This design was run with a modified .lib file in place of the original IHP SG13G2 PDK's. Gate delays, capacitances and power were changed (see the excerpt below), so these are not the results of the original IHP SG13G2. The PDK's .lef, .gds and wire RC files are unchanged.

--- src/rtl/mem_line_responder_if.sv ---
// Line request/response bundle between the cache, the line responder and the word RAM.
// The master modport is the cache plus RAM side; the slave modport is the responder.
interface mem_line_responder_if #(
    parameter int ADDR_W     = 32,
    parameter int WORD_W     = 32,
    parameter int LINE_WORDS = 2,
    parameter int RAM_AW     = 12
);
    logic                         mrq_cs;
    logic                         mrq_rw;
    logic [ADDR_W-1:0]            mrq_addr;
    logic [LINE_WORDS*WORD_W-1:0] mrq_data;
    logic                         mrs_ack;
    logic [LINE_WORDS*WORD_W-1:0] mrs_data;
    logic [RAM_AW-1:0]            ram_address;
    logic                         ram_wren;
    logic [WORD_W-1:0]            ram_data;
    logic [WORD_W-1:0]            ram_q;

    modport master (
        output mrq_cs, mrq_rw, mrq_addr, mrq_data, ram_q,
        input  mrs_ack, mrs_data, ram_address, ram_wren, ram_data
    );

    modport slave (
        input  mrq_cs, mrq_rw, mrq_addr, mrq_data, ram_q,
        output mrs_ack, mrs_data, ram_address, ram_wren, ram_data
    );
endinterface

--- src/rtl/mem_line_responder.sv ---
// Serves cache line reads/writes by sequencing LINE_WORDS accesses to a single-port word RAM.
// Optional MEMRSP_PERF_CNT_EN adds saturating rd_count/wr_count line counters.
module mem_line_responder #(
    parameter int ADDR_W     = 32,
    parameter int WORD_W     = 32,
    parameter int LINE_WORDS = 2,
    parameter int RAM_AW     = 12
) (
    input  logic                   clk,
    input  logic                   rst,
`ifdef MEMRSP_PERF_CNT_EN
    output logic [15:0]            rd_count,
    output logic [15:0]            wr_count,
`endif
    mem_line_responder_if.slave    bus
);
    localparam int IDX_W  = $clog2(LINE_WORDS);
    localparam int STEP_W = IDX_W + 1;
    localparam int LINE_W = LINE_WORDS * WORD_W;
    localparam logic [STEP_W-1:0] LAST_WR_STEP = STEP_W'(LINE_WORDS - 1);
    localparam logic [STEP_W-1:0] LAST_RD_STEP = STEP_W'(LINE_WORDS);

    typedef enum logic [2:0] {
        ST_IDLE,
        ST_WRITE,
        ST_READ,
        ST_RESP,
        ST_RELEASE
    } state_e;

    state_e              state_q;
    logic [RAM_AW-1:0]   base_q;
    logic [LINE_W-1:0]   wline_q;
    logic [STEP_W-1:0]   step_q;
    logic                mrs_ack_q;
    logic [LINE_W-1:0]   mrs_data_q;
    logic [RAM_AW-1:0]   ram_address_q;
    logic                ram_wren_q;
    logic [WORD_W-1:0]   ram_data_q;

    logic [RAM_AW-1:0]   req_base;
    logic [IDX_W-1:0]    nxt_idx;
    logic [IDX_W-1:0]    cap_idx;
    logic                unused_addr_bits;

    // Word address of the line: byte offset dropped, word-in-line bits cleared, upper bits wrap.
    assign req_base = bus.mrq_addr[RAM_AW+1:2] & ~RAM_AW'((1 << IDX_W) - 1);
    assign unused_addr_bits = ^{bus.mrq_addr[ADDR_W-1:RAM_AW+2], bus.mrq_addr[1:0]};

    // step_q counts clock edges spent in WRITE/READ; a read word returns one edge after its address.
    assign nxt_idx = step_q[IDX_W-1:0] + IDX_W'(1);
    assign cap_idx = step_q[IDX_W-1:0] - IDX_W'(1);

    // NOTE: every register below uses <= so all of them update from the same pre-edge values.
    always_ff @(posedge clk or negedge rst) begin
        if (!rst) begin
            state_q       <= ST_IDLE;
            base_q        <= '0;
            // NOTE: the line buffer is reset too; it is a plain register, not a RAM macro.
            wline_q       <= '0;
            step_q        <= '0;
            mrs_ack_q     <= 1'b0;
            mrs_data_q    <= '0;
            ram_address_q <= '0;
            ram_wren_q    <= 1'b0;
            ram_data_q    <= '0;
        end else begin
            unique case (state_q)
                ST_IDLE: begin
                    if (bus.mrq_cs) begin
                        base_q        <= req_base;
                        wline_q       <= bus.mrq_data;
                        step_q        <= '0;
                        ram_address_q <= req_base;
                        if (bus.mrq_rw) begin
                            ram_wren_q <= 1'b1;
                            ram_data_q <= bus.mrq_data[WORD_W-1:0];
                            state_q    <= ST_WRITE;
                        end else begin
                            state_q    <= ST_READ;
                        end
                    end
                end

                ST_WRITE: begin
                    if (step_q == LAST_WR_STEP) begin
                        ram_wren_q <= 1'b0;
                        mrs_ack_q  <= 1'b1;
                        state_q    <= ST_RESP;
                    end else begin
                        ram_address_q <= base_q | RAM_AW'(nxt_idx);
                        ram_data_q    <= wline_q[nxt_idx*WORD_W +: WORD_W];
                        step_q        <= step_q + 1'b1;
                    end
                end

                ST_READ: begin
                    if (step_q != '0) begin
                        mrs_data_q[cap_idx*WORD_W +: WORD_W] <= bus.ram_q;
                    end
                    if (step_q == LAST_RD_STEP) begin
                        mrs_ack_q <= 1'b1;
                        state_q   <= ST_RESP;
                    end else begin
                        if (step_q < LAST_WR_STEP) begin
                            ram_address_q <= base_q | RAM_AW'(nxt_idx);
                        end
                        step_q <= step_q + 1'b1;
                    end
                end

                ST_RESP: begin
                    mrs_ack_q <= 1'b0;
                    state_q   <= ST_RELEASE;
                end

                // A request held high across its ack must not be served a second time.
                ST_RELEASE: begin
                    if (!bus.mrq_cs) begin
                        state_q <= ST_IDLE;
                    end
                end

                default: state_q <= ST_IDLE;
            endcase
        end
    end

    assign bus.mrs_ack     = mrs_ack_q;
    assign bus.mrs_data    = mrs_data_q;
    assign bus.ram_address = ram_address_q;
    assign bus.ram_wren    = ram_wren_q;
    assign bus.ram_data    = ram_data_q;

`ifdef MEMRSP_PERF_CNT_EN
    logic        rw_q;
    logic [15:0] rd_count_q;
    logic [15:0] wr_count_q;

    always_ff @(posedge clk or negedge rst) begin
        if (!rst) begin
            rw_q       <= 1'b0;
            rd_count_q <= '0;
            wr_count_q <= '0;
        end else begin
            if (state_q == ST_IDLE && bus.mrq_cs) begin
                rw_q <= bus.mrq_rw;
            end
            if (state_q == ST_RESP) begin
                if (rw_q && wr_count_q != 16'hFFFF) begin
                    wr_count_q <= wr_count_q + 16'd1;
                end
                if (!rw_q && rd_count_q != 16'hFFFF) begin
                    rd_count_q <= rd_count_q + 16'd1;
                end
            end
        end
    end

    assign rd_count = rd_count_q;
    assign wr_count = wr_count_q;
`endif
endmodule
--- src/flat_wrapper.sv ---
// flat-port wrapper written by rule: the top's interface ports become plain ports
module mem_line_responder_flat 
#(
    parameter int ADDR_W     = 32,
    parameter int WORD_W     = 32,
    parameter int LINE_WORDS = 2,
    parameter int RAM_AW     = 12
)
  (clk, rst, bus_mrq_cs, bus_mrq_rw, bus_mrq_addr, bus_mrq_data, bus_ram_q, bus_mrs_ack, bus_mrs_data, bus_ram_address, bus_ram_wren, bus_ram_data);
  mem_line_responder_if #(.ADDR_W(ADDR_W), .WORD_W(WORD_W), .LINE_WORDS(LINE_WORDS), .RAM_AW(RAM_AW)) bus_i ();
  input  logic clk;
  input  logic rst;
  input wire logic [$bits(bus_i.mrq_cs)-1:0] bus_mrq_cs;
  input wire logic [$bits(bus_i.mrq_rw)-1:0] bus_mrq_rw;
  input wire logic [$bits(bus_i.mrq_addr)-1:0] bus_mrq_addr;
  input wire logic [$bits(bus_i.mrq_data)-1:0] bus_mrq_data;
  input wire logic [$bits(bus_i.ram_q)-1:0] bus_ram_q;
  output wire logic [$bits(bus_i.mrs_ack)-1:0] bus_mrs_ack;
  output wire logic [$bits(bus_i.mrs_data)-1:0] bus_mrs_data;
  output wire logic [$bits(bus_i.ram_address)-1:0] bus_ram_address;
  output wire logic [$bits(bus_i.ram_wren)-1:0] bus_ram_wren;
  output wire logic [$bits(bus_i.ram_data)-1:0] bus_ram_data;
  assign bus_i.mrq_cs = bus_mrq_cs;
  assign bus_i.mrq_rw = bus_mrq_rw;
  assign bus_i.mrq_addr = bus_mrq_addr;
  assign bus_i.mrq_data = bus_mrq_data;
  assign bus_i.ram_q = bus_ram_q;
  assign bus_mrs_ack = bus_i.mrs_ack;
  assign bus_mrs_data = bus_i.mrs_data;
  assign bus_ram_address = bus_i.ram_address;
  assign bus_ram_wren = bus_i.ram_wren;
  assign bus_ram_data = bus_i.ram_data;
  mem_line_responder #(.ADDR_W(ADDR_W), .WORD_W(WORD_W), .LINE_WORDS(LINE_WORDS), .RAM_AW(RAM_AW)) u_core (.clk(clk), .rst(rst), .bus(bus_i));
endmodule
--- config.mk ---
export PLATFORM = ihp-sg13g2
export DESIGN_NAME = mem_line_responder_flat
export DESIGN_NICKNAME = d
export VERILOG_FILES = /design/src/rtl/mem_line_responder_if.sv /design/src/rtl/mem_line_responder.sv /design/src/flat_wrapper.sv
export SDC_FILE = /design/constraint.sdc
export NUM_CORES = 1
export LEC_CHECK = 0
export BUFFER_PORTS_ARGS = -buffer_cell sg13g2_buf_1
export CAP_MARGIN = 20
export CORE_AREA = 20 20 217 220
export CTS_CLUSTER_DIAMETER = 40
export DETAILED_ROUTE_END_ITERATION = 10
export DIE_AREA = 0 0 237 240
export LIB_FILES = /design/modified/sg13g2_stdcell_typ_1p20V_25C.lib
export PLACE_DENSITY = 0.76
export SYNTH_ARGS = -nofsm -noshare
export SYNTH_HDL_FRONTEND = slang
export SYNTH_SLANG_ARGS = --single-unit
--- constraint.sdc ---
create_clock -name clk -period 1.1 [get_ports clk]
set_input_delay 0.165 -clock clk [delete_from_list [all_inputs] [get_ports clk]]
set_output_delay 0.165 -clock clk [all_outputs]
set_load 0.05 [all_outputs]
--- ihp-sg13g2_excerpts/config.mk ---
# From ihp-sg13g2/config.mk (excerpt)
# The design's config.mk overrides what is set with ?=.
export DONT_USE_CELLS += \
sg13g2_lgcp_1 \
sg13g2_sighold \
sg13g2_slgcp_1 \
sg13g2_dfrbp_2
export IO_PLACER_V ?= Metal2
export IO_PLACER_H ?= Metal3
export CORE_MARGIN ?= 17.5
export PLACE_DENSITY ?= 0.65
export MIN_ROUTING_LAYER    ?= Metal2
export MAX_ROUTING_LAYER    ?= Metal5
--- ihp-sg13g2_excerpts/tech.lef ---
# From ihp-sg13g2/lef/sg13g2_tech.lef (excerpt)
LAYER Metal1
  TYPE ROUTING ;
  DIRECTION HORIZONTAL ;
  PITCH 0.42 ;
  WIDTH 0.16 ;
END Metal1
LAYER Metal2
  TYPE ROUTING ;
  DIRECTION VERTICAL ;
  PITCH 0.48 ;
  WIDTH 0.20 ;
END Metal2
LAYER Metal3
  TYPE ROUTING ;
  DIRECTION HORIZONTAL ;
  PITCH 0.42 ;
  WIDTH 0.20 ;
END Metal3
LAYER Metal4
  TYPE ROUTING ;
  DIRECTION VERTICAL ;
  PITCH 0.48 ;
  WIDTH 0.20 ;
END Metal4
LAYER Metal5
  TYPE ROUTING ;
  DIRECTION HORIZONTAL ;
  PITCH 0.42 ;
  WIDTH 0.20 ;
END Metal5
# From ihp-sg13g2/lef/sg13g2_stdcell.lef (excerpt)
SITE CoreSite
  CLASS CORE ;
  SIZE 0.48 BY 3.78 ;
END CoreSite
--- ihp-sg13g2_excerpts/setRC.tcl ---
# From ihp-sg13g2/setRC.tcl (excerpt)
# Resistance in kohm and capacitance in pF, per um of wire. Final timing uses extracted values instead.
set_layer_rc -layer Metal2 -resistance 2.53519E-03 -capacitance 1.69121E-04
set_layer_rc -layer Metal3 -resistance 1.54329E-03 -capacitance 1.82832E-04
set_layer_rc -layer Metal4 -resistance 6.31424E-04 -capacitance 1.66454E-04
set_layer_rc -layer Metal5 -resistance 6.84051E-04 -capacitance 8.57431E-05
set_wire_rc -signal -resistance 2.07259E-03 -capacitance 1.73072E-04
set_wire_rc -clock -resistance 2.48603E-03 -capacitance 1.44812E-04
--- ihp-sg13g2_excerpts/modified/cells.lib ---
/* Modified .lib (not the original IHP SG13G2 values) */
/* Excerpt of the modified library that the flow read. It holds, for a selection of cell families,
   the type with the most instances after synthesis. It also covers part of the worst setup path
   after synthesis. Some of that path's arcs have their delay table, with only the index points near
   the path's slews and loads. Where several tables fit an arc's edges, the slowest sets its delay;
   tables that set no delay on this path are left out. Further tables are examples, with their first
   few index points only. Everything else is left out. */
/* /design/modified/sg13g2_stdcell_typ_1p20V_25C.lib (modified) */
library (sg13g2_stdcell_typ_1p20V_25C) {
  delay_model : table_lookup;
  capacitive_load_unit (1,pf);
  leakage_power_unit : "1pW";
  time_unit : "1ns";
  voltage_unit : "1V";
  nom_voltage : 1.2;
  power_lut_template (POWER_7x7ds1) {
    variable_1 : input_transition_time;
    variable_2 : total_output_net_capacitance;
  }
  lu_table_template (TIMING_DELAY_7x7ds1) {
    variable_1 : input_net_transition;
    variable_2 : total_output_net_capacitance;
  }
  power_lut_template (passive_POWER_7x1ds1) {
    variable_1 : input_transition_time;
  }
  cell (sg13g2_a21oi_1) {
    area : 9.072;
    cell_leakage_power : 46.9356;
    pin (Y) {
      direction : "output";
      function : "!((A1*A2)+B1)";
    }
    pin (A1) {
      direction : "input";
      capacitance : 0.0029235;
    }
    pin (A2) {
      direction : "input";
      capacitance : 0.00295801;
    }
    pin (B1) {
      direction : "input";
      capacitance : 0.00279194;
    }
  }
  cell (sg13g2_a221oi_1) {
    area : 14.5152;
    pin (Y) {
      direction : "output";
      function : "!((A1*A2)+(B1*B2)+C1)";
      timing () {
        related_pin : "B1";
        timing_sense : negative_unate;
        timing_type : combinational;
        when : "(A1 * !A2 * B2 * !C1)";
        cell_rise (TIMING_DELAY_7x7ds1) {
          index_1 ("0.0186, 0.0966, 0.174");
          index_2 ("0.001, 0.0234");
          values ( \
            "0.0763485, 0.236986", \
            "0.097684, 0.26076", \
            "0.113269, 0.281534" \
          );
        }
      }
    }
    pin (A1) {
      direction : "input";
      capacitance : 0.00287755;
    }
    pin (A2) {
      direction : "input";
      capacitance : 0.0029124;
    }
    pin (B1) {
      direction : "input";
      capacitance : 0.00283679;
    }
    pin (B2) {
      direction : "input";
      capacitance : 0.00292997;
    }
    pin (C1) {
      direction : "input";
      capacitance : 0.00277022;
    }
  }
  cell (sg13g2_buf_2) {
    area : 9.072;
    pin (X) {
      direction : "output";
      function : "A";
      timing () {
        related_pin : "A";
        timing_sense : positive_unate;
        timing_type : combinational;
        cell_rise (TIMING_DELAY_7x7ds1) {
          index_1 ("0.0186, 0.0966");
          index_2 ("0.001, 0.0468, 0.078");
          values ( \
            "0.0465367, 0.104748, 0.141073", \
            "0.077612, 0.13672, 0.173005" \
          );
        }
      }
    }
    pin (A) {
      direction : "input";
      capacitance : 0.00366696;
    }
  }
  cell (sg13g2_buf_8) {
    area : 23.5872;
    cell_leakage_power : 484.883;
    pin (X) {
      direction : "output";
      function : "A";
      timing () {
        related_pin : "A";
        timing_sense : positive_unate;
        timing_type : combinational;
        cell_rise (TIMING_DELAY_7x7ds1) {
          index_1 ("0.0186, 0.0966, 0.174");
          index_2 ("0.001, 0.1872, 0.312");
          values ( \
            "0.0463724, 0.10683, 0.14324", \
            "0.0777532, 0.139187, 0.175473", \
            "0.0981691, 0.161232, 0.19744" \
          );
        }
      }
      internal_power () {
        related_pin : "A";
        rise_power (POWER_7x7ds1) {
          index_1 ("0.0186, 0.0966, 0.174");
          index_2 ("0.001, 0.1872, 0.312");
          values ( \
            "0.0324773, 0.0361917, 0.0363796", \
            "0.0318375, 0.0344077, 0.0352964", \
            "0.0322373, 0.0338698, 0.0340727" \
          );
        }
      }
    }
    pin (A) {
      direction : "input";
      capacitance : 0.0119921;
    }
  }
  cell (sg13g2_dfrbpq_1) {
    area : 48.9888;
    cell_leakage_power : 234.837;
    pin (Q) {
      direction : "output";
      function : "IQ";
      timing () {
        related_pin : "CLK";
        timing_sense : non_unate;
        timing_type : rising_edge;
        cell_rise (TIMING_DELAY_7x7ds1) {
          index_1 ("0.0186, 0.0966, 0.174");
          index_2 ("0.001, 0.0234, 0.039");
          values ( \
            "0.112545, 0.15952, 0.190708", \
            "0.139596, 0.186985, 0.218256", \
            "0.158077, 0.20538, 0.236643" \
          );
        }
      }
    }
    pin (CLK) {
      direction : "input";
      capacitance : 0.00324053;
      internal_power () {
        rise_power (passive_POWER_7x1ds1) {
          index_1 ("0.0186, 0.0966, 0.174");
          values ( \
            "0.0111573, 0.0107671, 0.0107938" \
          );
        }
      }
    }
    pin (D) {
      direction : "input";
      capacitance : 0.00166096;
    }
    pin (RESET_B) {
      direction : "input";
      capacitance : 0.00595139;
    }
    ff (IQ,IQN) {
      clear : "RESET_B'";
      clocked_on : "CLK";
      next_state : "D";
    }
  }
  cell (sg13g2_inv_1) {
    area : 5.4432;
    cell_leakage_power : 38.432;
    pin (Y) {
      direction : "output";
      function : "!(A)";
      timing () {
        related_pin : "A";
        timing_sense : negative_unate;
        timing_type : combinational;
        cell_rise (TIMING_DELAY_7x7ds1) {
          index_1 ("0.0186, 0.0966");
          index_2 ("0.001, 0.0234");
          values ( \
            "0.0176856, 0.0730113", \
            "0.0342567, 0.109546" \
          );
        }
      }
    }
    pin (A) {
      direction : "input";
      capacitance : 0.00275275;
    }
  }
  cell (sg13g2_mux2_1) {
    area : 18.144;
    cell_leakage_power : 93.6088;
    pin (X) {
      direction : "output";
      function : "(!S*A0)+(S*A1)";
      timing () {
        related_pin : "S";
        timing_sense : negative_unate;
        timing_type : combinational;
        when : "(A0 * !A1)";
        cell_fall (TIMING_DELAY_7x7ds1) {
          index_1 ("0.0186, 0.0966, 0.174");
          index_2 ("0.001, 0.0234, 0.039");
          values ( \
            "0.099797, 0.147372, 0.173384", \
            "0.123834, 0.171358, 0.197457", \
            "0.139152, 0.18659, 0.212797" \
          );
        }
      }
      internal_power () {
        related_pin : "S";
        rise_power (POWER_7x7ds1) {
          index_1 ("0.0186, 0.0966");
          index_2 ("0.001, 0.0234");
          values ( \
            "0.00698911, 0.00728217", \
            "0.00691878, 0.00719698" \
          );
        }
      }
    }
    pin (A0) {
      direction : "input";
      capacitance : 0.00308641;
    }
    pin (A1) {
      direction : "input";
      capacitance : 0.00320192;
    }
    pin (S) {
      direction : "input";
      capacitance : 0.00560584;
    }
  }
  cell (sg13g2_nand2_1) {
    area : 7.2576;
    cell_leakage_power : 57.6844;
    pin (Y) {
      direction : "output";
      function : "!(A*B)";
    }
    pin (A) {
      direction : "input";
      capacitance : 0.00268391;
    }
    pin (B) {
      direction : "input";
      capacitance : 0.00276965;
    }
  }
  cell (sg13g2_nand2_2) {
    area : 10.8864;
    pin (Y) {
      direction : "output";
      function : "!(A*B)";
      timing () {
        related_pin : "A";
        timing_sense : negative_unate;
        timing_type : combinational;
        cell_fall (TIMING_DELAY_7x7ds1) {
          index_1 ("0.0186, 0.0966, 0.174");
          index_2 ("0.001, 0.0468, 0.078");
          values ( \
            "0.0266486, 0.123348, 0.187186", \
            "0.0467176, 0.16309, 0.227703", \
            "0.058041, 0.197609, 0.266187" \
          );
        }
      }
    }
    pin (A) {
      direction : "input";
      capacitance : 0.00520021;
    }
    pin (B) {
      direction : "input";
      capacitance : 0.00531321;
    }
  }
  cell (sg13g2_nor2b_1) {
    area : 9.072;
    cell_leakage_power : 58.6161;
    pin (Y) {
      direction : "output";
      function : "!(A+!B_N)";
      timing () {
        related_pin : "A";
        timing_sense : negative_unate;
        timing_type : combinational;
        cell_rise (TIMING_DELAY_7x7ds1) {
          index_1 ("0.0186, 0.0966");
          index_2 ("0.001, 0.0234");
          values ( \
            "0.0197803, 0.0941293", \
            "0.0326223, 0.113882" \
          );
        }
      }
    }
    pin (A) {
      direction : "input";
      capacitance : 0.00286501;
    }
    pin (B_N) {
      direction : "input";
      capacitance : 0.00222061;
    }
  }
  cell (sg13g2_o21ai_1) {
    area : 9.072;
    cell_leakage_power : 98.7792;
    pin (Y) {
      direction : "output";
      function : "!((A1+A2)*B1)";
      timing () {
        related_pin : "A1";
        timing_sense : negative_unate;
        timing_type : combinational;
        cell_rise (TIMING_DELAY_7x7ds1) {
          index_1 ("0.0186, 0.0966");
          index_2 ("0.001, 0.0234");
          values ( \
            "0.0474575, 0.158775", \
            "0.0676973, 0.181783" \
          );
        }
      }
    }
    pin (A1) {
      direction : "input";
      capacitance : 0.0043493;
    }
    pin (A2) {
      direction : "input";
      capacitance : 0.00430937;
    }
    pin (B1) {
      direction : "input";
      capacitance : 0.00414042;
    }
  }
  cell (sg13g2_or2_1) {
    area : 9.072;
    cell_leakage_power : 56.2985;
    pin (X) {
      direction : "output";
      function : "(A+B)";
      timing () {
        related_pin : "A";
        timing_sense : positive_unate;
        timing_type : combinational;
        cell_rise (TIMING_DELAY_7x7ds1) {
          index_1 ("0.0186, 0.0966");
          index_2 ("0.001, 0.0234");
          values ( \
            "0.0315654, 0.068511", \
            "0.052377, 0.0896157" \
          );
        }
      }
    }
    pin (A) {
      direction : "input";
      capacitance : 0.00288844;
    }
    pin (B) {
      direction : "input";
      capacitance : 0.00268763;
    }
  }
  cell (sg13g2_xnor2_1) {
    area : 14.5152;
    cell_leakage_power : 87.6452;
    pin (Y) {
      direction : "output";
      function : "!(A^B)";
      timing () {
        related_pin : "A";
        timing_sense : non_unate;
        timing_type : combinational;
        cell_rise (TIMING_DELAY_7x7ds1) {
          index_1 ("0.0186, 0.0966, 0.174");
          index_2 ("0.001, 0.0234");
          values ( \
            "0.0369893, 0.126762", \
            "0.0557177, 0.148636", \
            "0.0673521, 0.16753" \
          );
        }
      }
    }
    pin (A) {
      direction : "input";
      capacitance : 0.00792672;
    }
    pin (B) {
      direction : "input";
      capacitance : 0.00717452;
    }
  }
}
(results with the modified .lib)
Use of the excerpt's cells after synthesis
Instances and area
  mux2_1: number 258, area of all instances 4681.2 sq um
  dfrbpq_1: number 190, area of all instances 9307.9 sq um
  buf_8: number 18, area of all instances 424.6 sq um
  buf_2: number 8, area of all instances 72.6 sq um
  nand2_1: number 8, area of all instances 58.1 sq um
  nor2b_1: number 6, area of all instances 54.4 sq um
  a21oi_1: number 5, area of all instances 45.4 sq um
  inv_1: number 5, area of all instances 27.2 sq um
  o21ai_1: number 4, area of all instances 36.3 sq um
  a221oi_1: number 2, area of all instances 29.0 sq um
  xnor2_1: number 1, area of all instances 14.5 sq um
  nand2_2: number 1, area of all instances 10.9 sq um
  or2_1: number 1, area of all instances 9.1 sq um
  types not in the excerpt (13): number 38, area of all instances 518.8 sq um
  total: number 545, area of all instances 15289.9 sq um

Slew, load and delay along the worst setup path after synthesis
Ideal clock, no wire load.
Launch
  path kind: register to register
  clock arrival at the launching flip-flop: 0.0000 ns
Arcs
  dfrbpq_1: pins CLK to Q, edge in and out rise to rise, input transition 0.0000 ns, output load 0.0122 pF, arc delay 0.1295 ns
  buf_8: pins A to X, edge in and out rise to rise, input transition 0.0433 ns, output load 0.0394 pF, arc delay 0.0688 ns
  buf_8: pins A to X, edge in and out rise to rise, input transition 0.0282 ns, output load 0.0329 pF, arc delay 0.0606 ns
  nand2_2: pins A to Y, edge in and out rise to fall, input transition 0.0250 ns, output load 0.0028 pF, arc delay 0.0323 ns
  a221oi_1: pins B1 to Y, edge in and out fall to rise, input transition 0.0232 ns, output load 0.0037 pF, arc delay 0.0972 ns
  buf_2: pins A to X, edge in and out rise to rise, input transition 0.0929 ns, output load 0.0235 pF, arc delay 0.1052 ns
  buf_8: pins A to X, edge in and out rise to rise, input transition 0.0504 ns, output load 0.0566 pF, arc delay 0.0773 ns
  mux2_1: pins S to X, edge in and out rise to fall, input transition 0.0352 ns, output load 0.0017 pF, arc delay 0.1064 ns
End of the path
  arrival: 0.6772 ns
  data required time: 1.0140 ns
  slack: 0.3368 ns

(results with the modified .lib)
==> results.cfg <==
[worst_setup_path]
endpoint = u_core.bus.mrs_data[30]$_DFFE_PN0P_
slowest_stage = dfrbpq_1
end_kind = flop
timing.rr.end = u_core.bus.mrs_data[30]$_DFFE_PN0P_
cp_common_cell = buf_1
cp_max_fo = 8
startpoint = u_core.step_q[0]$_DFFE_PN0P_
cp-start-kind = flop
worstPathArrival_ps = 1240
r2r_slack_ps = 120
r2r_cells = 6
setup.worst_path.class = reg -> reg
cp_cell_sequence = buf_1, nor2b_1, nand2_1, buf_4, buf_1, mux2_1
critPathMaxStageDelay_ps = 180
reg2reg_from = u_core.step_q[0]$_DFFE_PN0P_
critPathRequiredTime_ps = 1360

[cells_and_area]
fillerInstances = 1925
num-nets-final = 1112
design_area_um2 = 20300
seqCellArea_um2 = 9310
multi_input_area_um2 = 5210
stdcell_count = 980
drive_gt1_frac = 0.0929
num_antenna_cells = 0
syn2layout_area_growth_pct = 32.6

[route]
via_per_inst = 5.72
vias = 5602
antenna_left = 0
first_pass_iters = 4
wire_per_inst_um = 32.7
drt-initial-drc-count = 204
drc = 0
wl_um = 32000

[synth]
synth_mux_area_frac = 0.306
syn_avg_cell_area_um2 = 28.1
synth_compound_area_frac = 0.0120
synth_cell_types = 26
syn_nets = 677
synth.top_cell.area_share = 0.609
ys_top_cells_by_area = dfrbpq_1, mux2_1, buf_8
seq_area_frac_synth = 0.609
ys_dominant_reg_cell = dfrbpq_1
yosysTopAreaCell = dfrbpq_1
ys.warnings.count = 1
syn_inst = 545
synth_simple_gate_area_share = 0.0214
synth_comb_area_leader = multiplexers
netlist_area_um2 = 15300
ys_seq_elements = 190
synth_xor_area_frac = 0.000949

[place]
hpwlAfterDp_um = 23100
dp.cells = 821
numPortBuffers = 220
placed_area_um2 = 17000
gp_congestion = 0.558

[floorplanning]
initial_core_util = 0.395
dieArea_um2 = 56900
boundaryPins = 242
n_tap_cell = 0
die_w_um = 237
core-area_um2 = 38700
row_count = 52
die-height_um = 240

[pwr]
peakVddDrop_v = 0.0154
leakagePower_nw = 689
p_int_mw = 22.3
p_clk_frac = 0.195
power_frac_comb = 0.326
p_seq_frac = 0.480
p_sw_mw = 10.4
p_sw_frac = 0.317
total_power_mw = 32.7
p_per_area_nw_per_um2 = 1610

[clock_network]
cts_root_buffer = buf_8
htreeDepth = 5
clkTransAtPathRegs_ps = 20
cts_buffers = 49
clk_latency_ps = 350
clk_path_buf_depth = 3
cts_resized = 0
clock-sinks = 190
cts_tree = done

[run_status]
status = complete, but fails checks
violations = fanout limit

[grt]
antenna_found_initial = 0
grt_usage = 0.0747
overflow = 0
grt_max_degree = 17
grt_pass1_vias = 6371
grt_pass1_wl_um = 48400

[timing]
period_share = 0.895
setup_tns_ps = 0
hold_viol = 0
relSlewSlack = 0.911
drv_fanout = 1
worstMarginPinSlew_ps = 222
max_freq_mhz = 1020
slew_violations = 0
rsz0062_at_grt = no
fin_skew_ps = 4.21
setup_viol = 0
period_minus_slack_ps = 984

[worst_hold_path]
min_path_type = in -> reg

[job]
maxCapViolCount = 0
-- state kept, by name, summed over array words and instances, names as in the netlist, 2 cells and up --
register,cells
u_core.bus.ram_address,12
u_core.step_q,2
u_core.wline_q,64
u_core.bus.ram_data,32
u_core.state_q,3
u_core.bus.mrs_data,64
u_core.base_q,11
-- synthesized netlist by cell type (3+ instances only) --
library cell,number
nand2_1,8
dfrbpq_1,190
buf_2,8
nor2b_1,6
buf_4,7
nor3_1,4
nor2_1,5
inv_1,5
buf_16,3
mux2_1,258
a21oi_1,5
a21o_1,4
o21ai_1,4
buf_8,18
-- layout make-up --
type / instances / share of cell area
inverters: 5 / 0.00134
clock buffers: 51 / 0.0751
multi-input cells: 312 / 0.257
repair buffers: 422 / 0.208
flip-flops and latches: 190 / 0.459
-- stage by stage --
step	hold WS, ps	worst slack, ps	utilization
2_1_floorplan	213	337	-
3_3_place_gp	220	122	0.439
3_5_place_dp	221	106	0.439
4_1_cts	1.93	109	0.524
5_1_grt	5.04	34.3	0.524
6_report	18.5	116	0.524
-- metal layers --
metal / GRT usage / routed length (um) / vias up
Metal2: 0.178 / 16400 / 2577
Metal5: 0 / 0 / -
Metal3: 0.125 / 15300 / 49
Metal4: 0 / 359 / 0
Metal1: - / - / 2976
-- layout by cell type, fill, tap and decap left out --
cell type,netlist,final
o21ai_1,4,4
dfrbpq_1,190,190
mux2_1,258,258
buf_8,18,38
xnor2_1,1,1
buf_16,3,16
or2_1,1,1
nand3_1,2,2
nor3_2,1,1
nand2b_1,2,2
nor2_2,2,2
nor2_1,5,5
dlygate4sd3_1,0,108
a22oi_1,2,2
nand3b_1,2,2
a221oi_1,2,2
nand2_1,8,8
a21oi_1,5,5
nand2_2,1,1
a21o_1,4,4
inv_1,5,5
buf_4,7,5
nor3_1,4,4
nor4_1,2,2
buf_2,8,28
buf_1,2,278
nor2b_1,6,6
-- worst min-delay path by stage --
stage,cells past startpoint,slack (ps),start,endpoint
detailed placement,1,220,u_core.bus.mrs_data[32]$_DFFE_PN0P_,u_core.bus.mrs_data[32]$_DFFE_PN0P_
CTS,3,2,bus_mrq_cs,u_core.bus.ram_wren$_DFFE_PN0P_
floorplan,1,210,u_core.wline_q[32]$_DFFE_PN0P_,u_core.wline_q[32]$_DFFE_PN0P_
global placement,1,220,u_core.wline_q[38]$_DFFE_PN0P_,u_core.wline_q[38]$_DFFE_PN0P_
global route,3,5,bus_mrq_cs,u_core.bus.ram_wren$_DFFE_PN0P_
finish,3,20,bus_mrq_cs,u_core.bus.ram_wren$_DFFE_PN0P_
-- cells by family after synthesis --
kind of cell	Yosys count
mux	258
flops	190
buf+inv	43
simple gates	36
compound gates	17
xor+xnor	1
-- timing repair --
item	in CTS	in global routing
setup buffers	0	0
hold endpoints to repair	141	0
hold buffers	108	0
-- worst max-delay path: cells and delay by family, from the launching register on --
family | cells | cell delay (ps)
buf+inv | 3 | 390
simple gates | 2 | 180
mux | 1 | 140
flops | 1 | 180
-- power by group through the flow --
| stage | sequential (mW) | combinational [mW] | clock [mW] |
|---|---|---|---|
| detailed placement | 15.7 | 10.4 | 0 |
| global placement | 15.6 | 10.3 | 0 |
| finish | 15.7 | 10.7 | 6.37 |
| global route | 16.0 | 11.4 | 6.75 |
| CTS | 15.7 | 10.7 | 6.47 |
| floorplan | 18.5 | 5.39 | 0 |
Note: power is estimated with default switching activity, not from simulation.
